## src/rtl/uart_pkg.sv

```systemverilog
// +----------------------------------------------------------------------+
// | uart_pkg : shared FSM encoding, parity constants and timer helpers    |
// | Rev 1.0                                                              |
// +----------------------------------------------------------------------+
`default_nettype none

package uart_pkg;

  localparam int TIMER_W = 6;

  typedef enum logic [2:0] {
    IDLE   = 3'd0,
    START  = 3'd1,
    DATA   = 3'd2,
    PARITY = 3'd3,
    STOP   = 3'd4
  } tx_state_e;

  localparam logic PAR_EVEN = 1'b0;
  localparam logic PAR_ODD  = 1'b1;

  // Reload value for a down-counter that must expire after n cycles; n=0 acts as n=1.
  function automatic logic [TIMER_W-1:0] bit_len_m1(input logic [TIMER_W-1:0] n);
    logic [TIMER_W-1:0] r;
    r = '0;
    if (n != '0) r = n - 1'b1;
    return r;
  endfunction

endpackage

`default_nettype wire

```

## src/rtl/tx_bit_timer.sv

```systemverilog
// +----------------------------------------------------------------------+
// | tx_bit_timer : per-bit down-counter, bit_done flags the last cycle    |
// | Rev 1.0                                                              |
// +----------------------------------------------------------------------+
`default_nettype none

module tx_bit_timer
  import uart_pkg::*;
(
  input  logic               clk,
  input  logic               rst,
  input  logic               load,
  input  logic [TIMER_W-1:0] N,
  output logic               bit_done
);

  logic [TIMER_W-1:0] count_q;
  logic [TIMER_W-1:0] count_d;

  always_comb begin
    count_d = count_q;
    if (load) begin
      count_d = bit_len_m1(N);
    end else if (count_q != '0) begin
      count_d = count_q - 1'b1;
    end
  end

  always_ff @(posedge clk) begin
    if (!rst) begin
      count_q <= '0;
    end else begin
      count_q <= count_d;
    end
  end

  assign bit_done = (count_q == '0);

endmodule

`default_nettype wire

```

## src/rtl/uart_tx.sv

```systemverilog
// +----------------------------------------------------------------------+
// | uart_tx : serialiser, start / LSB-first data / opt. parity / stop     |
// | Rev 1.0                                                              |
// +----------------------------------------------------------------------+
`default_nettype none

module uart_tx
  import uart_pkg::*;
#(
  parameter int DATA_WIDTH = 8
) (
  input  logic                  clk,
  input  logic                  rst,
  input  logic [DATA_WIDTH-1:0] P_DATA,
  input  logic                  Data_Valid,
  input  logic                  PAR_EN,
  input  logic                  PAR_TYP,
  input  logic [5:0]            prescale,
  output logic                  TX_OUT,
  output logic                  busy
);

  localparam int IDX_W = (DATA_WIDTH > 1) ? $clog2(DATA_WIDTH) : 1;
  localparam logic [IDX_W-1:0] LAST_IDX = IDX_W'(DATA_WIDTH - 1);

  tx_state_e             state_q, state_d;
  logic [DATA_WIDTH-1:0] data_q, data_d;
  logic                  par_en_q, par_en_d;
  logic                  par_typ_q, par_typ_d;
  logic [5:0]            prescale_q, prescale_d;
  logic [IDX_W-1:0]      bit_idx_q, bit_idx_d;
  logic                  tx_out_q, tx_out_d;
  logic                  busy_q, busy_d;

  logic                  timer_load;
  logic [5:0]            timer_n;
  logic                  bit_done;
  logic                  parity_bit;
  logic [IDX_W-1:0]      bit_idx_inc;

  assign parity_bit  = (^data_q) ^ (par_typ_q == PAR_ODD);
  assign bit_idx_inc = bit_idx_q + 1'b1;
  // The first bit is timed from the live prescale because capture happens on the same edge.
  assign timer_n     = (state_q == IDLE) ? prescale : prescale_q;

  tx_bit_timer u_bit_timer (
    .clk      (clk),
    .rst      (rst),
    .load     (timer_load),
    .N        (timer_n),
    .bit_done (bit_done)
  );

  always_comb begin
    state_d    = state_q;
    data_d     = data_q;
    par_en_d   = par_en_q;
    par_typ_d  = par_typ_q;
    prescale_d = prescale_q;
    bit_idx_d  = bit_idx_q;
    tx_out_d   = tx_out_q;
    busy_d     = busy_q;
    timer_load = 1'b0;

    case (state_q)
      IDLE: begin
        tx_out_d = 1'b1;
        busy_d   = 1'b0;
        if (Data_Valid) begin
          data_d     = P_DATA;
          par_en_d   = PAR_EN;
          par_typ_d  = PAR_TYP;
          prescale_d = prescale;
          bit_idx_d  = '0;
          state_d    = START;
          tx_out_d   = 1'b0;
          busy_d     = 1'b1;
          timer_load = 1'b1;
        end
      end
      START: begin
        if (bit_done) begin
          state_d    = DATA;
          tx_out_d   = data_q[0];
          timer_load = 1'b1;
        end
      end
      DATA: begin
        if (bit_done) begin
          timer_load = 1'b1;
          if (bit_idx_q == LAST_IDX) begin
            bit_idx_d = '0;
            if (par_en_q) begin
              state_d  = PARITY;
              tx_out_d = parity_bit;
            end else begin
              state_d  = STOP;
              tx_out_d = 1'b1;
            end
          end else begin
            bit_idx_d = bit_idx_inc;
            tx_out_d  = data_q[bit_idx_inc];
          end
        end
      end
      PARITY: begin
        if (bit_done) begin
          state_d    = STOP;
          tx_out_d   = 1'b1;
          timer_load = 1'b1;
        end
      end
      STOP: begin
        if (bit_done) begin
          state_d  = IDLE;
          tx_out_d = 1'b1;
          busy_d   = 1'b0;
        end
      end
      default: begin
        state_d  = IDLE;
        tx_out_d = 1'b1;
        busy_d   = 1'b0;
      end
    endcase
  end

  always_ff @(posedge clk) begin
    if (!rst) begin
      state_q    <= IDLE;
      data_q     <= '0;
      par_en_q   <= 1'b0;
      par_typ_q  <= 1'b0;
      prescale_q <= '0;
      bit_idx_q  <= '0;
      tx_out_q   <= 1'b1;
      busy_q     <= 1'b0;
    end else begin
      state_q    <= state_d;
      data_q     <= data_d;
      par_en_q   <= par_en_d;
      par_typ_q  <= par_typ_d;
      prescale_q <= prescale_d;
      bit_idx_q  <= bit_idx_d;
      tx_out_q   <= tx_out_d;
      busy_q     <= busy_d;
    end
  end

  assign TX_OUT = tx_out_q;
  assign busy   = busy_q;

endmodule

`default_nettype wire

```

## config.mk

```make
export PLATFORM = ihp-sg13g2
export DESIGN_NAME = uart_tx
export DESIGN_NICKNAME = d
export VERILOG_FILES = /design/src/rtl/uart_pkg.sv /design/src/rtl/tx_bit_timer.sv /design/src/rtl/uart_tx.sv
export SDC_FILE = /design/constraint.sdc
export NUM_CORES = 1
export LEC_CHECK = 0
export BUFFER_PORTS_ARGS = -buffer_cell sg13g2_buf_2
export CAP_MARGIN = 20
export CORE_MARGIN = 20
export CORE_UTILIZATION = 36
export DETAILED_ROUTE_END_ITERATION = 8
export GPL_ROUTABILITY_DRIVEN = 0
export SYNTH_ARGS = -nofsm -noshare
export SYNTH_HDL_FRONTEND = slang
export SYNTH_SLANG_ARGS = --single-unit
```

## constraint.sdc

```tcl
create_clock -name clk -period 1.6 [get_ports clk]
set_input_delay 0.48 -clock clk [delete_from_list [all_inputs] [get_ports clk]]
set_output_delay 0.48 -clock clk [all_outputs]
set_load 0.01 [all_outputs]
```

## ihp-sg13g2_excerpts/config.mk

```make
# From ihp-sg13g2/config.mk (excerpt)
# The design's config.mk overrides what is set with ?=.
export DONT_USE_CELLS += \
sg13g2_lgcp_1 \
sg13g2_sighold \
sg13g2_slgcp_1 \
sg13g2_dfrbp_2
export IO_PLACER_V ?= Metal2
export IO_PLACER_H ?= Metal3
export MIN_ROUTING_LAYER    ?= Metal2
export MAX_ROUTING_LAYER    ?= Metal5
```

## ihp-sg13g2_excerpts/tech.lef

```lef
# From ihp-sg13g2/lef/sg13g2_tech.lef (excerpt)
LAYER Metal1
  TYPE ROUTING ;
  DIRECTION HORIZONTAL ;
  PITCH 0.42 ;
  WIDTH 0.16 ;
END Metal1
LAYER Metal2
  TYPE ROUTING ;
  DIRECTION VERTICAL ;
  PITCH 0.48 ;
  WIDTH 0.20 ;
END Metal2
LAYER Metal3
  TYPE ROUTING ;
  DIRECTION HORIZONTAL ;
  PITCH 0.42 ;
  WIDTH 0.20 ;
END Metal3
LAYER Metal4
  TYPE ROUTING ;
  DIRECTION VERTICAL ;
  PITCH 0.48 ;
  WIDTH 0.20 ;
END Metal4
LAYER Metal5
  TYPE ROUTING ;
  DIRECTION HORIZONTAL ;
  PITCH 0.42 ;
  WIDTH 0.20 ;
END Metal5
# From ihp-sg13g2/lef/sg13g2_stdcell.lef (excerpt)
SITE CoreSite
  CLASS CORE ;
  SIZE 0.48 BY 3.78 ;
END CoreSite
```

## ihp-sg13g2_excerpts/setRC.tcl

```tcl
# From ihp-sg13g2/setRC.tcl (excerpt)
# Resistance in kohm and capacitance in pF, per um of wire. Final timing uses extracted values instead.
set_layer_rc -layer Metal2 -resistance 2.53519E-03 -capacitance 1.69121E-04
set_layer_rc -layer Metal3 -resistance 1.54329E-03 -capacitance 1.82832E-04
set_layer_rc -layer Metal4 -resistance 6.31424E-04 -capacitance 1.66454E-04
set_layer_rc -layer Metal5 -resistance 6.84051E-04 -capacitance 8.57431E-05
set_wire_rc -signal -resistance 2.07259E-03 -capacitance 1.73072E-04
set_wire_rc -clock -resistance 2.48603E-03 -capacitance 1.44812E-04
```

## ihp-sg13g2_excerpts/cells.lib

```liberty
/* An excerpt, not the whole library; the values are those that the flow read. It holds, for a
   selection of cell families, the type with the most instances after synthesis of the first run.
   Some cells of the worst setup path after layout of the first run are included. Some of that
   path's arcs have their delay table, with only the index points near the path's slews and loads.
   Of an arc's conditions, only those that set its delay on the path are kept. Further tables are
   examples, with their first few index points only. Other cells, attributes and tables are omitted.
   */
/* ihp-sg13g2/lib/sg13g2_stdcell_typ_1p20V_25C.lib */
library (sg13g2_stdcell_typ_1p20V_25C) {
  delay_model : table_lookup;
  capacitive_load_unit (1,pf);
  leakage_power_unit : "1pW";
  time_unit : "1ns";
  voltage_unit : "1V";
  nom_temperature : 25;
  nom_voltage : 1.2;
  operating_conditions (sg13g2_stdcell_typ_1p20V_25C) {
    process : 1;
    temperature : 25;
    voltage : 1.2;
  }
  power_lut_template (POWER_7x7ds1) {
    variable_1 : input_transition_time;
    variable_2 : total_output_net_capacitance;
  }
  lu_table_template (TIMING_DELAY_7x7ds1) {
    variable_1 : input_net_transition;
    variable_2 : total_output_net_capacitance;
  }
  power_lut_template (passive_POWER_7x1ds1) {
    variable_1 : input_transition_time;
  }
  cell (sg13g2_a21oi_1) {
    area : 9.072;
    cell_leakage_power : 114.477;
    pin (Y) {
      direction : "output";
      function : "!((A1*A2)+B1)";
      internal_power () {
        related_pin : "B1";
        rise_power (POWER_7x7ds1) {
          index_1 ("0.0186, 0.0966, 0.174");
          index_2 ("0.001, 0.0234");
          values ( \
            "0.00220478, 0.00264468", \
            "0.00214634, 0.00240001", \
            "0.00229774, 0.00232475" \
          );
        }
      }
    }
    pin (A1) {
      direction : "input";
      capacitance : 0.00301392;
    }
    pin (A2) {
      direction : "input";
      capacitance : 0.00304949;
    }
    pin (B1) {
      direction : "input";
      capacitance : 0.00287829;
    }
  }
  cell (sg13g2_a22oi_1) {
    area : 10.8486;
    pin (Y) {
      direction : "output";
      function : "!((A1*A2)+(B1*B2))";
      timing () {
        related_pin : "A2";
        timing_sense : negative_unate;
        timing_type : combinational;
        when : "(A1 * B1)";
        cell_rise (TIMING_DELAY_7x7ds1) {
          index_1 ("0.0186, 0.0966");
          index_2 ("0.001, 0.0234");
          values ( \
            "0.0613914, 0.19217", \
            "0.0914372, 0.225951" \
          );
        }
      }
    }
    pin (A1) {
      direction : "input";
      capacitance : 0.00310361;
    }
    pin (A2) {
      direction : "input";
      capacitance : 0.00309569;
    }
    pin (B1) {
      direction : "input";
      capacitance : 0.00303787;
    }
    pin (B2) {
      direction : "input";
      capacitance : 0.00301539;
    }
  }
  cell (sg13g2_buf_1) {
    area : 7.2576;
    pin (X) {
      direction : "output";
      function : "A";
      timing () {
        related_pin : "A";
        timing_sense : positive_unate;
        timing_type : combinational;
        cell_fall (TIMING_DELAY_7x7ds1) {
          index_1 ("0.0186, 0.0966");
          index_2 ("0.0234, 0.039");
          values ( \
            "0.107891, 0.142774", \
            "0.142136, 0.177085" \
          );
        }
      }
    }
    pin (A) {
      direction : "input";
      capacitance : 0.00226339;
    }
  }
  cell (sg13g2_dfrbpq_1) {
    area : 48.9888;
    cell_leakage_power : 510.516;
    pin (Q) {
      direction : "output";
      function : "IQ";
      timing () {
        related_pin : "CLK";
        timing_sense : non_unate;
        timing_type : rising_edge;
        cell_fall (TIMING_DELAY_7x7ds1) {
          index_1 ("0.0186, 0.0966");
          index_2 ("0.0234, 0.039");
          values ( \
            "0.209118, 0.243731", \
            "0.246853, 0.281603" \
          );
        }
      }
    }
    pin (CLK) {
      direction : "input";
      capacitance : 0.00276968;
      internal_power () {
        rise_power (passive_POWER_7x1ds1) {
          index_1 ("0.0186, 0.0966, 0.174");
          values ( \
            "0.0110468, 0.0106605, 0.0106869" \
          );
        }
      }
    }
    pin (D) {
      direction : "input";
      capacitance : 0.00141962;
    }
    pin (RESET_B) {
      direction : "input";
      capacitance : 0.00508666;
    }
    ff (IQ,IQN) {
      clear : "RESET_B'";
      clocked_on : "CLK";
      next_state : "D";
    }
  }
  cell (sg13g2_mux2_1) {
    area : 18.144;
    pin (X) {
      direction : "output";
      function : "(!S*A0)+(S*A1)";
      timing () {
        related_pin : "S";
        timing_sense : negative_unate;
        timing_type : combinational;
        when : "(A0 * !A1)";
        cell_fall (TIMING_DELAY_7x7ds1) {
          index_1 ("0.174, 0.3294");
          index_2 ("0.001, 0.0234, 0.039");
          values ( \
            "0.193266, 0.259153, 0.295551", \
            "0.223782, 0.289763, 0.326061" \
          );
        }
      }
    }
    pin (A0) {
      direction : "input";
      capacitance : 0.00278055;
    }
    pin (A1) {
      direction : "input";
      capacitance : 0.00288461;
    }
    pin (S) {
      direction : "input";
      capacitance : 0.00505031;
    }
  }
  cell (sg13g2_nand2_1) {
    area : 7.2576;
    cell_leakage_power : 81.2456;
    pin (Y) {
      direction : "output";
      function : "!(A*B)";
    }
    pin (A) {
      direction : "input";
      capacitance : 0.00288593;
    }
    pin (B) {
      direction : "input";
      capacitance : 0.00297812;
    }
  }
  cell (sg13g2_nand2b_2) {
    area : 14.5152;
    pin (Y) {
      direction : "output";
      function : "!(!A_N*B)";
      timing () {
        related_pin : "A_N";
        timing_sense : positive_unate;
        timing_type : combinational;
        cell_fall (TIMING_DELAY_7x7ds1) {
          index_1 ("0.0966, 0.174, 0.3294");
          index_2 ("0.001, 0.0468");
          values ( \
            "0.122387, 0.226631", \
            "0.148539, 0.254066", \
            "0.18721, 0.295218" \
          );
        }
      }
    }
    pin (A_N) {
      direction : "input";
      capacitance : 0.00219968;
    }
    pin (B) {
      direction : "input";
      capacitance : 0.00561566;
    }
  }
  cell (sg13g2_nor2_1) {
    area : 7.2576;
    cell_leakage_power : 82.9235;
    pin (Y) {
      direction : "output";
      function : "!(A+B)";
      timing () {
        related_pin : "B";
        timing_sense : negative_unate;
        timing_type : combinational;
        cell_fall (TIMING_DELAY_7x7ds1) {
          index_1 ("0.0186, 0.0966");
          index_2 ("0.001, 0.0234, 0.039");
          values ( \
            "0.0219387, 0.0737406, 0.108211", \
            "0.0431965, 0.119781, 0.157191" \
          );
        }
      }
    }
    pin (A) {
      direction : "input";
      capacitance : 0.00304068;
    }
    pin (B) {
      direction : "input";
      capacitance : 0.00291906;
    }
  }
  cell (sg13g2_o21ai_1) {
    area : 9.072;
    cell_leakage_power : 126.64;
    pin (Y) {
      direction : "output";
      function : "!((A1+A2)*B1)";
    }
    pin (A1) {
      direction : "input";
      capacitance : 0.00337155;
    }
    pin (A2) {
      direction : "input";
      capacitance : 0.0033406;
    }
    pin (B1) {
      direction : "input";
      capacitance : 0.00320963;
    }
  }
}
```

### Word-level counts from Yosys, hierarchy flattened

Index checks and enable logic that the tools add are counted.

| storage, ports and cells | value |
|---|---|
| register bits after elaboration | 30 |
| bits in latches | 0 |
| RAM bits | 0 |
| memory bits (read-only) | 0 |
| input port bits | 19 |
| output and inout port bits | 2 |
| memories kept | 0 |

| operators by class | value |
|---|---|
| add/subtract/negate cells | 3 |
| multipliers | 0 |
| divide/modulo/power cells | 0 |
| $lt $le $gt $ge | 1 |
| eq/ne operators | 12 |
| shift-type cells | 0 |
| muxes and demuxes | 30 |
| bitwise gates (word level) | 2 |
| reductions and logical operators | 14 |

Operators with widths:

| operator | number |
|---|---|
| $mux 3 | 10 |
| $mux 6 | 4 |
| $pmux 3 s5 | 1 |
| $ne 2x2->1 const B | 6 |
| $reduce_bool 6->1 | 2 |
| $sub 6x1->6 const B | 2 |
| $mux 1 | 10 |
| $reduce_xor 8->1 | 1 |
| $eq 3x2->1 const B | 2 |
| $eq 3x3->1 const B | 2 |
| $logic_not 6->1 | 1 |
| $pmux 3 s2 | 1 |
| $reduce_and 3->1 | 2 |
| $reduce_and 6->1 | 1 |
| $lt 3x4->1 const B | 1 |
| $pmux 1 s4 | 1 |
| $reduce_and 2->1 | 2 |
| $reduce_bool 2->1 | 2 |
| $add 3x1->3 const B | 1 |
| $bmux 1 s3 | 1 |
| $eq 3x1->1 const B | 1 |
| $logic_not 3->1 | 1 |
| $pmux 1 s3 | 1 |
| $reduce_or 3->1 | 1 |
| 5 further kinds | 5 |

### Depth between registers and ports, before layout

Gate-level depths: netlist of the first run.

| logic depth | value |
|---|---|
| depth after elaboration | 6 |
| depth in mapped cells | 7 |
| mapped depth without buffers | 5 |

### By module

From an unflattened synthesis of the first run, not the netlist that was laid out.

| unflattened totals | value |
|---|---|
| cell total of the unflattened synthesis | 218 |
| area total of the unflattened synthesis | 3302.1 um^2 |

Modules (own cells, without submodules):

| module | instances | cells each | area each (um^2) | seq. area each (um^2) |
|---|---|---|---|---|
| uart_tx | 1 | 163 | 2538.2 | 1175.7 |
| tx_bit_timer | 1 | 55 | 763.8 | 293.9 |

### Least setup slack after synthesis of the first run

No wires, ideal clock.

| timing | value |
|---|---|
| path kind | input -> register |
| from | input port Data_Valid |
| to | register prescale_q[1] |
| setup time | 126 ps |
| arrival time | 1036 ps |
| setup slack | 437 ps |
| stages on the path | 6 |
| buffers on the path | 2 |
| path through | inv_1 > nor4_1 > buf_2 > buf_2 > nand2_1 > a21oi_1 |

| on the way | value |
|---|---|
| word-level cells in the longest chain between the ends | 1 |

RTL lines:

| what | line | text |
|---|---|---|
| start, declared | uart_tx.sv:15 | `input logic Data_Valid,` |
| $reduce_and 2->1 (no source line) | - |  |
| end signal, assigned | uart_tx.sv:143 | `prescale_q <= prescale_d;` |
| end, declared | uart_tx.sv:30 | `logic [5:0] prescale_q, prescale_d;` |

No other way between the ends.
A chain may end at the register's enable or synchronous reset.

### Worst setup path in the final report of the first run

| timing | value |
|---|---|
| from | register state_q[2] |
| to | register bit_idx_q[2] |

| on the way | value |
|---|---|
| word-level cells in the longest chain between the ends | 3 |
| elaborated cells between the ends (all ways) | 7 |

RTL lines:

| what | line | text |
|---|---|---|
| start, declared | uart_tx.sv:26 | `tx_state_e state_q, state_d;` |
| start signal, assigned | uart_tx.sv:139 | `state_q <= state_d;` |
| $eq 3x2->1 / $logic_not 3->1 (equally long branches) | uart_tx.sv:65 | `case (state_q)` |
| $ne 2x2->1 (no source line) / $reduce_bool 2->1 (equally long branches) | - |  |
| $reduce_and 3->1 (no source line) | - |  |
| end signal, assigned | uart_tx.sv:144 | `bit_idx_q <= bit_idx_d;` |
| end, declared | uart_tx.sv:31 | `logic [IDX_W-1:0] bit_idx_q, bit_idx_d;` |

Several ways; a longest one is shown, not always the timed one.

### Cells and area after synthesis of the first run, for the excerpt's cell types

Cells by type:

| cell type | number | total area (um^2) |
|---|---|---|
| nand2_1 | 37 | 268.5 |
| a21oi_1 | 32 | 290.3 |
| dfrbpq_1 | 30 | 1469.7 |
| o21ai_1 | 15 | 136.1 |
| nor2_1 | 12 | 87.1 |
| mux2_1 | 11 | 199.6 |
| buf_1 | 5 | 36.3 |
| nand2b_2 | 1 | 14.5 |
| a22oi_1 | 1 | 10.8 |
| other types (27) | 88 | 1036.0 |
| total | 232 | 3548.9 |

### Worst setup path after layout of the first run, arc by arc

Loads are pin plus wire capacitance. Wire resistance can move a delay away from a plain table lookup.

| start of the path | value |
|---|---|
| path kind | register -> register |
| clock arrival at the launching flip-flop | 0.2170 ns |

Arc by arc:

| cell type | pins | edges | wire delay to the input (ns) | input transition (ns) | load capacitance (pF) | arc delay (ns) |
|---|---|---|---|---|---|---|
| dfrbpq_1 | CLK->Q | rise->fall | 0.0000 | 0.0386 | 0.0290 | 0.2309 |
| buf_1 | A->X | fall->fall | 0.0003 | 0.0943 | 0.0360 | 0.1688 |
| nand2b_2 | A_N->Y | fall->fall | 0.0008 | 0.1171 | 0.0151 | 0.1614 |
| nor4_2 | D->Y | fall->rise | 0.0002 | 0.0764 | 0.0261 | 0.2327 |
| mux2_1 | S->X | rise->fall | 0.0006 | 0.2692 | 0.0053 | 0.2246 |
| a22oi_1 | A2->Y | fall->rise | 0.0001 | 0.0442 | 0.0040 | 0.0890 |
| nor2_1 | B->Y | rise->fall | 0.0000 | 0.0751 | 0.0030 | 0.0434 |

| at the end point | value |
|---|---|
| arrival time | 1.3698 ns |
| data required time | 1.7023 ns |
| setup slack | 0.3324 ns |

==> results of run 1 <==
-- layer usage --
metal,track usage,vias up,wire length [um]
Metal5,0,-,0
Metal2,0.1171,818,3235
Metal4,0,0,155
Metal3,0.08279,23,3085
Metal1,-,935,-
-- sequential cells by signal, summed over array words and instances, names as in the netlist --
name,cells
TX_OUT,1
bit_idx_q,3
busy,1
data_q,8
par_en_q,1
par_typ_q,1
prescale_q,6
state_q,3
u_bit_timer.count_q,6
-- report_power, final --
group,internal (W),switching [W],total (W)
registers,0.00119,0.0000718,0.00126
clock network,0.000209,0.000184,0.000393
logic,0.000330,0.000407,0.000736
-- per-stage QoR --
stage,total power (W),setup slack [ns],hold slack (ns),util,instances
global placement,0.001988,0.2133,0.3034,0.4171,285
CTS,0.002393,0.3346,0.3146,0.4322,296
detailed placement,0.001997,0.1890,0.3043,0.4171,285
global route,0.002519,0.2371,0.3360,0.4322,296
finish,0.002390,0.3325,0.3155,0.4322,296
floorplan,0.001850,0.4375,0.2808,-,261
-- worst max-delay path by stage --
stage | start | endpoint | slack, ns
4_1_cts | state_q[2]$_SDFFE_PN0P_ | u_bit_timer.count_q[4]$_SDFFE_PN0P_ | 0.33
3_3_place_gp | Data_Valid | u_bit_timer.count_q[4]$_SDFFE_PN0P_ | 0.21
6_report | state_q[2]$_SDFFE_PN0P_ | bit_idx_q[2]$_SDFFE_PN0P_ | 0.33
5_1_grt | state_q[2]$_SDFFE_PN0P_ | bit_idx_q[2]$_SDFFE_PN0P_ | 0.24
2_1_floorplan | Data_Valid | prescale_q[1]$_SDFFE_PN0P_ | 0.44
3_5_place_dp | Data_Valid | u_bit_timer.count_q[4]$_SDFFE_PN0P_ | 0.19
-- worst max-delay path: cells and delay by family (launching register included) --
kind,cells,cell delay [ns]
and+or+nand+nor,3,0.43
DFF,1,0.23
muxes,1,0.22
buffers and inverters,1,0.17
AOI/OAI and AO/OA,1,0.09
-- layout make-up --
type	instances	area, sq um
clock buffer	9	130.6
sequential	30	1470
fill	608	5305
inverter	8	50.80
timing repair buffer	37	304.8
clock inverter	2	10.89
tie	30	217.7
multi-input combinational	180	1854
-- kinds of logic (layout without fill, tap and decap cells) --
| logic type | after synthesis | after routing | share of synthesized area |
|---|---|---|---|
| and+or+nand+nor | 103 | 103 | 0.2566 |
| AOI/OAI and AO/OA | 56 | 56 | 0.1554 |
| DFF | 30 | 30 | 0.4141 |
| buffers and inverters | 21 | 56 | 0.06135 |
| muxes | 13 | 13 | 0.07771 |
| xor gates and xnor gates | 8 | 8 | 0.03272 |
| other | 1 | 30 | 0.002045 |
-- cell usage after synthesis, drive strengths merged --
library cell | n | area share
xor2 | 1 | 0.0041
nor3 | 8 | 0.020
and2 | 5 | 0.013
nor2b | 6 | 0.015
and3 | 1 | 0.0036
xnor2 | 7 | 0.029
a221oi | 6 | 0.025
or2 | 7 | 0.018
buf | 13 | 0.047
nand4 | 1 | 0.0031
or4 | 2 | 0.0082
dfrbpq | 30 | 0.41
tiehi | 1 | 0.0020
mux4 | 2 | 0.021
or3 | 2 | 0.0072
nand3b | 1 | 0.0036
inv | 8 | 0.014
mux2 | 11 | 0.056
a21o | 2 | 0.0077
o21ai | 15 | 0.038
nand2 | 37 | 0.076
nor2 | 14 | 0.031
a21oi | 32 | 0.082
nand2b | 3 | 0.0092
nand3 | 7 | 0.018
a22oi | 1 | 0.0031
nor4 | 9 | 0.031
==> impl_metrics.ini, run 1 <==
[outcome]
status = completed

[critical_path]
cp_slowest_stage_delay_ns = 0.23
rr_startpoint = state_q[2]$_SDFFE_PN0P_
end_kind = flip-flop
crit_chain = buf_1, nand2b_2, nor4_2, mux2_1, a22oi_1, nor2_1
path_class = reg -> reg
cp-start-kind = flip-flop
ff2ff_path_depth = 6
worstPathArrival_ns = 1.37
r2r_slack_ns = 0.33
reg2reg_to = bit_idx_q[2]$_SDFFE_PN0P_
crit_path_max_fanout = 8
slowest_stage = dfrbpq_1
cp.required_ns = 1.70

[synthesis]
yosysWarnings = 1
synth-seq-cells = 30
ys_seq_area_frac = 0.4141
synth_area_per_cell_sq_um = 15.30
postSynthCellCount = 232
syn_area_sq_mm = 0.003549
synth.distinct_cells = 36

[power]
p_leak_nw = 339.6
ir_drop_mv = 3.890
p_per_area_mw_per_mm2 = 591.8

[sta]
fmax_mhz = 788.9
fin_crit_sh = 0.7922
drv_fanout = 0
setup_viol = 0
rsz0062_at_grt = false
slew_violations = 0
final_hold_viol_count = 0
relSlewSlack = 0.8926
tns_ns = 0
skew_ns = 0.003811
tightest_slew_ns = 0.2692
min_period_ns = 1.268

[die]
die_x_um = 139.3
dieArea_sq_mm = 0.01940
coreArea_sq_mm = 0.009344
die-height_um = 139.3
row_count = 25
start_util = 0.3798
num_io_pins = 21
well_tap_count = 0

[hold_path]
holdPathStages = 2
hold_class = reg -> reg
min_to = par_typ_q$_SDFFE_PN0P_
hp-start = par_typ_q$_SDFFE_PN0P_

[placed_design]
portBuffers = 20
place_area_sq_mm = 0.003897
dp_hpwl_um = 5020

[clock_network]
htreeDepth = 3
cts_resized = 0
cts_tree = built
root_buffer = buf_4
postCtsHoldBufs = 0
clk_latency_ns = 0.22
cts.clk_slew.worst_paths_ns = 0.04
cts_buffer_depth = 2
postCtsSetupBuffers = 0
cts_made_buffers = 9
cts.sinks = 30

[finish]
area_delta_synth_final_pct = 13.80
final_common_cell = nand2_1
final_cell_mix = 37 x nand2_1, 32 x a21oi_1, 30 x dfrbpq_1, 30 x tiehi, 20 x buf_2
final_cell_area_sq_mm = 0.004039
drive_gt1_frac = 0.1250
layout.nets = 315
n_antenna_cell = 0

[global_route]
antenna_found_initial = 0
grt_util_all_layers = 0.04897
grt_pass1_wl_um = 10750
grt_pass1_vias = 1891
grt_overflow_total = 0
grt_max_degree = 9

[route]
wl_per_cell_um = 21.88
drt-pass1-iter-count = 4
route.detailed.drc = 0
postRouteAntennaNets = 0
viasPerCell = 6.000
vias = 1776
wl_um = 6476
drt_iter0_markers = 106

[flow_run]
cap_viol_max_count = 0
No activity file was read; power rests on OpenSTA's default activity.
==> inputs of run 2 (changes only) <==
==> constraint.sdc (replaced) <==
create_clock -name clk -period 1.15 [get_ports clk]
set_input_delay 0.345 -clock clk [delete_from_list [all_inputs] [get_ports clk]]
set_output_delay 0.345 -clock clk [all_outputs]
set_load 0.01 [all_outputs]
==> run 2 against run 1 <==
Against the previous run:
- wire length rose by 1.6%
- global-route usage rose by 0.12 points
- utilization rose by 3.2 points
- first-iteration DRC count fell by 14%
- clock power rose by 38%
- maximum frequency rose by 15%
- final area rose by 7.4%
- via count rose by 4.2%
- sequential share of layout area fell by 2.4 points
- critical endpoint is now u_bit_timer.count_q[0]$_SDFFE_PN0P_
- largest power group unchanged
- highest routed layer unchanged
==> impl_metrics.ini, run 2 (synthesis results as in run 1) <==
[outcome]
status = completed

[critical_path]
ff2ff_path_depth = 6
rr_startpoint = u_bit_timer.count_q[1]$_SDFFE_PN0P_
r2r_slack_ns = 0.05
cp-start-kind = flip-flop
worstPathArrival_ns = 1.21
critPathCapture = u_bit_timer.count_q[0]$_SDFFE_PN0P_
path_class = reg -> reg
end_kind = flip-flop
cp_slowest_stage_delay_ns = 0.25
cp.required_ns = 1.26
slowest_stage = or4_1
crit_start = u_bit_timer.count_q[1]$_SDFFE_PN0P_
crit_chain = or4_1, buf_8, nor2_2, a21o_2, mux2_1, nor2_1
reg2reg_to = u_bit_timer.count_q[0]$_SDFFE_PN0P_
crit_path_max_fanout = 5

[placed_design]
place_area_sq_mm = 0.004135
dp_hpwl_um = 5245
portBuffers = 20
dp.cells = 311

[power]
net-switching-power_w = 0.0009721
p_comb_frac = 0.361
total_power_w = 0.003575
ir_drop_mv = 5.290
power_frac_seq = 0.487
power_frac_clock = 0.152
p_per_area_mw_per_mm2 = 824.2
swShare = 0.2719
internal_power_w = 0.002603
p_leak_nw = 329.3

[finish]
final_cell_mix = 37 x nand2_1, 33 x buf_1, 32 x a21oi_1
drive_gt1_frac = 0.1662
area_delta_synth_final_pct = 22.24
top_register = data_q
n_antenna_cell = 0
largestRegisters = data_q x8, prescale_q x6, u_bit_timer.count_q x6
layout.nets = 344
final_cells = 325
fin_util = 0.4643
largest_reg_flops = 8
fill_cells = 582
final_cell_area_sq_mm = 0.004338
final_common_cell = nand2_1

[sta]
drv_fanout = 0
slew_violations = 0
setup_viol = 0
min_period_ns = 1.101
fmax_mhz = 908.6
relSlewSlack = 0.9130
skew_ns = 0.003664
fin_crit_sh = 0.9570
tightest_slew_ns = 0.2181
holdWs_ns = 0.2885
final_hold_viol_count = 0

[global_route]
grt_util_all_layers = 0.05017
grt_max_degree = 9
antenna_found_initial = 0
grt_pass1_wl_um = 10950
grt_pass1_vias = 1915
grt_overflow_total = 0

[clock_network]
cts_buffer_depth = 2
cts.clk_slew.worst_paths_ns = 0.04
cts_tree = built
clk_latency_ns = 0.23
htreeDepth = 3
cts.sinks = 30
root_buffer = buf_4
cts_made_buffers = 9

[route]
vias = 1850
wl_per_cell_um = 20.25
wl_um = 6582
drt-pass1-iter-count = 4
viasPerCell = 5.692
postRouteAntennaNets = 0
route.detailed.drc = 0
drt_iter0_markers = 91

[hold_path]
hold_class = in -> reg
holdPathStages = 3

[die]
coreArea_sq_mm = 0.009344
die_x_um = 139.3
row_count = 25
dieArea_sq_mm = 0.01940
num_io_pins = 21
well_tap_count = 0
start_util = 0.3798
die-height_um = 139.3

[flow_run]
cap_viol_max_count = 0
run 2: cell count changes in the layout (fill, tap and decap cells not counted):
| cell | change |
|---|---|
| dfrbpq_1 | -2 |
| nor4_1 | -1 |
| buf_2 | +9 |
| buf_8 | +3 |
| nor4_2 | +1 |
| or2_1 | -1 |
| or2_2 | +1 |
| buf_1 | +16 |
| dfrbpq_2 | +2 |
| buf_4 | +1 |
run 2: how the worst min path moves through the flow:
stage / startpoint / endpoint / slack, ns
global route: P_DATA[7] / data_q[7]$_SDFFE_PN0P_ / 0.27
detailed placement: par_en_q$_SDFFE_PN0P_ / par_en_q$_SDFFE_PN0P_ / 0.30
floorplan: par_typ_q$_SDFFE_PN0P_ / par_typ_q$_SDFFE_PN0P_ / 0.28
global placement: par_typ_q$_SDFFE_PN0P_ / par_typ_q$_SDFFE_PN0P_ / 0.30
finish: P_DATA[7] / data_q[7]$_SDFFE_PN0P_ / 0.29
CTS: P_DATA[7] / data_q[7]$_SDFFE_PN0P_ / 0.28
run 2: final cells by class:
class / count / area [sq um] / share of cell area
clock inverter: 2 / 10.89 / 0.002509
timing repair buffer: 66 / 587.9 / 0.1355
tie: 30 / 217.7 / 0.05019
sequential: 30 / 1473 / 0.3396
multi-input combinational: 180 / 1867 / 0.4304
clock buffer: 9 / 130.6 / 0.03011
inverter: 8 / 50.80 / 0.01171
run 2: through the flow:
stage / setup TNS (ns) / setup WS, ns
global placement: -0.03737 / -0.03737
detailed placement: -0.06603 / -0.01631
global route: -0.01529 / -0.01222
CTS: 0 / 0.002272
floorplan: 0 / 0.04658
finish: 0 / 0.04942
run 2: worst max-delay path: cells and delay by family, from the launching register on:
family | cells | cell delay, ns
AOI/OAI and AO/OA | 1 | 0.15
buffers and inverters | 1 | 0.10
DFF | 1 | 0.18
muxes | 1 | 0.16
and+or+nand+nor | 3 | 0.38
run 2: power groups by stage:
stage | Sequential, W | Clock (W) | Combinational (W)
floorplan | 0.00174 | 0 | 0.000833
global placement | 0.00175 | 0 | 0.00119
detailed placement | 0.00176 | 0 | 0.00120
CTS | 0.00174 | 0.000560 | 0.00120
global route | 0.00176 | 0.000612 | 0.00140
finish | 0.00174 | 0.000543 | 0.00129
run 2: timing repair:
item	CTS	global route
setup buffers	0	3
endpoints found under the setup margin	1	14
pin swaps	1	3
hold buffers	0	0
gates resized for setup	0	7
run 2: per-layer routing:
layer / wire length, um / GRT usage
Metal5: 0 / 0
Metal4: 241 / 0
Metal3: 3058 / 0.08551
Metal2: 3282 / 0.1190
==> inputs of run 3 (changes only) <==
--- a/config.mk
+++ b/config.mk
@@ -8,9 +8,11 @@
 export BUFFER_PORTS_ARGS = -buffer_cell sg13g2_buf_2
 export CAP_MARGIN = 20
 export CORE_MARGIN = 20
-export CORE_UTILIZATION = 36
+export CORE_UTILIZATION = 59
 export DETAILED_ROUTE_END_ITERATION = 8
 export GPL_ROUTABILITY_DRIVEN = 0
+export PLACE_DENSITY = 0.81
+export REMOVE_ABC_BUFFERS = 1
 export SYNTH_ARGS = -nofsm -noshare
 export SYNTH_HDL_FRONTEND = slang
 export SYNTH_SLANG_ARGS = --single-unit
==> constraint.sdc (replaced) <==
create_clock -name clk -period 1.1 [get_ports clk]
set_input_delay 0.33 -clock clk [delete_from_list [all_inputs] [get_ports clk]]
set_output_delay 0.33 -clock clk [all_outputs]
set_load 0.01 [all_outputs]
==> run 3 against run 2 <==
Against the previous run:
- via count is 3.0% higher
- power is 5.0% higher
- first-iteration DRC count is 30% higher
- hold slack worse by 0.0054 ns
- final area is 1.0% higher
- clock power is 2% higher
- register-to-register slack worse by 0.04 ns
- sequential share of layout area is 0.35 points lower
- critical endpoint unchanged
==> impl_metrics.ini, run 3 (synthesis results as in run 1) <==
[outcome]
status = completed

[power]
p_per_area_mw_per_mm2 = 856.2
power_frac_seq = 0.486
power_frac_clock = 0.148
p_leak_nw = 95.08
ir_drop_mv = 5.792
p_comb_frac = 0.366
net-switching-power_w = 0.001030
swShare = 0.2745
internal_power_w = 0.002723

[sta]
setup_viol = 0
skew_ns = 0.005303
final_hold_viol_count = 0
rsz0062_at_grt = true
relSlewSlack = 0.9175
tightest_slew_ns = 0.2069
slew_violations = 0
fmax_mhz = 919.0
holdWs_ns = 0.2831
fin_crit_sh = 0.9893
drv_fanout = 0
min_period_ns = 1.088
setup_slack_ns = 0.01182

[finish]
largest_reg_flops = 8
largestRegisters = data_q x8, prescale_q x6, u_bit_timer.count_q x6
final_common_cell = nand2_1
final_cell_mix = 37 x nand2_1, 33 x buf_1, 31 x a21oi_1
drive_gt1_frac = 0.1774
n_antenna_cell = 0
area_delta_synth_final_pct = 23.52
ff_latch_area_sq_mm = 0.001473
fill_cells = 255
top_register = data_q
layout.nets = 346
multi_input_area_sq_mm = 0.001880

[route]
drt-pass1-iter-count = 4
route.detailed.drc = 0
wl_per_cell_um = 19.98
vias = 1905
highest_layer = Metal5
metal2Wirelength_um = 3276
wl_metal3_um = 2878
wl_um = 6533
postRouteAntennaNets = 0
drt_iter0_markers = 118
dr_wl_metal4_um = 340
viasPerCell = 5.826

[global_route]
grt_overflow_total = 0
grt_max_degree = 9
grt_pass1_vias = 1798
grt_util_all_layers = 0.06769
grt_pass1_wl_um = 10450
antenna_found_initial = 0

[critical_path]
cp.required_ns = 1.19
worstPathArrival_ns = 1.18
cp_num_buf_inv = 1
path_class = reg -> reg
cp-start-kind = flip-flop
slowest_stage = or4_1
crit_path_max_fanout = 5
cp_slowest_stage_delay_ns = 0.23
crit_chain = or4_1, buf_2, nor2_2, a21o_2, mux2_1, nor2_1
cp_top_family = simple AND/OR/NAND/NOR gates
end_kind = flip-flop

[die]
coreArea_sq_mm = 0.005550
well_tap_count = 0
die-height_um = 117.6
dieArea_sq_mm = 0.01382
die_x_um = 117.6
start_util = 0.6394
num_io_pins = 21
row_count = 19

[clock_network]
cts.sinks = 30
cts_buffer_depth = 2
cts_tree = built
root_buffer = buf_4
cts.clk_slew.worst_paths_ns = 0.04
cts_made_buffers = 9
clk_latency_ns = 0.22
htreeDepth = 3
postCtsHoldBufs = 0

[placed_design]
portBuffers = 20
dp_hpwl_um = 5038
dp_slack_ns = -0.04062

[hold_path]
hold_class = in -> reg

[flow_run]
cap_viol_max_count = 0
## run 3: power by group through the flow
stage	Sequential [W]	Combinational [W]	Clock, W
2_1_floorplan	0.00184	0.000786	0
3_3_place_gp	0.00182	0.00120	0
3_5_place_dp	0.00183	0.00122	0
4_1_cts	0.00182	0.00126	0.000578
5_1_grt	0.00184	0.00150	0.000622
6_report	0.00182	0.00137	0.000556
## run 3: area by class of cell
| cell class | count | area share |
|---|---|---|
| clock buffers | 9 | 0.02980 |
| clock inverters | 2 | 0.002483 |
| inverters | 8 | 0.01159 |
| multi-input cells | 180 | 0.4288 |
| flip-flops and latches | 30 | 0.3361 |
| tie cells | 30 | 0.04967 |
| repair buffers | 68 | 0.1416 |
## run 3: worst register-to-register path, stage delays in order, from the launching register on
cell	delay, ns
dfrbpq_1	0.18
or4_1	0.23
buf_2	0.10
nor2_2	0.08
a21o_2	0.16
mux2_1	0.17
nor2_1	0.05
## run 3: metal layers
metal,track usage,vias up
Metal5,0,-
Metal4,0,3
Metal3,0.1088,64
Metal2,0.1695,837
Metal1,-,1001
## run 3: through the flow
stage	util	setup TNS (ns)	instance area [sq um]	instances	total power (W)
global route	0.7898	-0.2338	4384	327	0.003955
detailed placement	0.7427	-0.2014	4122	309	0.003049
finish	0.7898	0	4384	327	0.003753
floorplan	-	-11.19	3593	248	0.002621
CTS	0.7721	0	4286	322	0.003650
global placement	0.7427	-0.1607	4122	309	0.003022
## run 3: path summary, 6_finish.rpt
check	endpoint	cells after the start	slack, ns	start
hold / removal	data_q[3]$_SDFFE_PN0P_	3	0.28	P_DATA[3]
setup / recovery	u_bit_timer.count_q[0]$_SDFFE_PN0P_	6	0.01	u_bit_timer.count_q[3]$_SDFFE_PN0P_
setup reg to reg	u_bit_timer.count_q[0]$_SDFFE_PN0P_	6	0.01	u_bit_timer.count_q[3]$_SDFFE_PN0P_
hold reg to reg	par_typ_q$_SDFFE_PN0P_	2	0.31	par_typ_q$_SDFFE_PN0P_
## run 3: timing repair
item,in CTS,in global routing
resized for setup,2,14
gates cloned,0,0
hold endpoints to repair,0,0
setup buffers,2,5
pin swaps,2,10
endpoints found under the setup margin,5,25
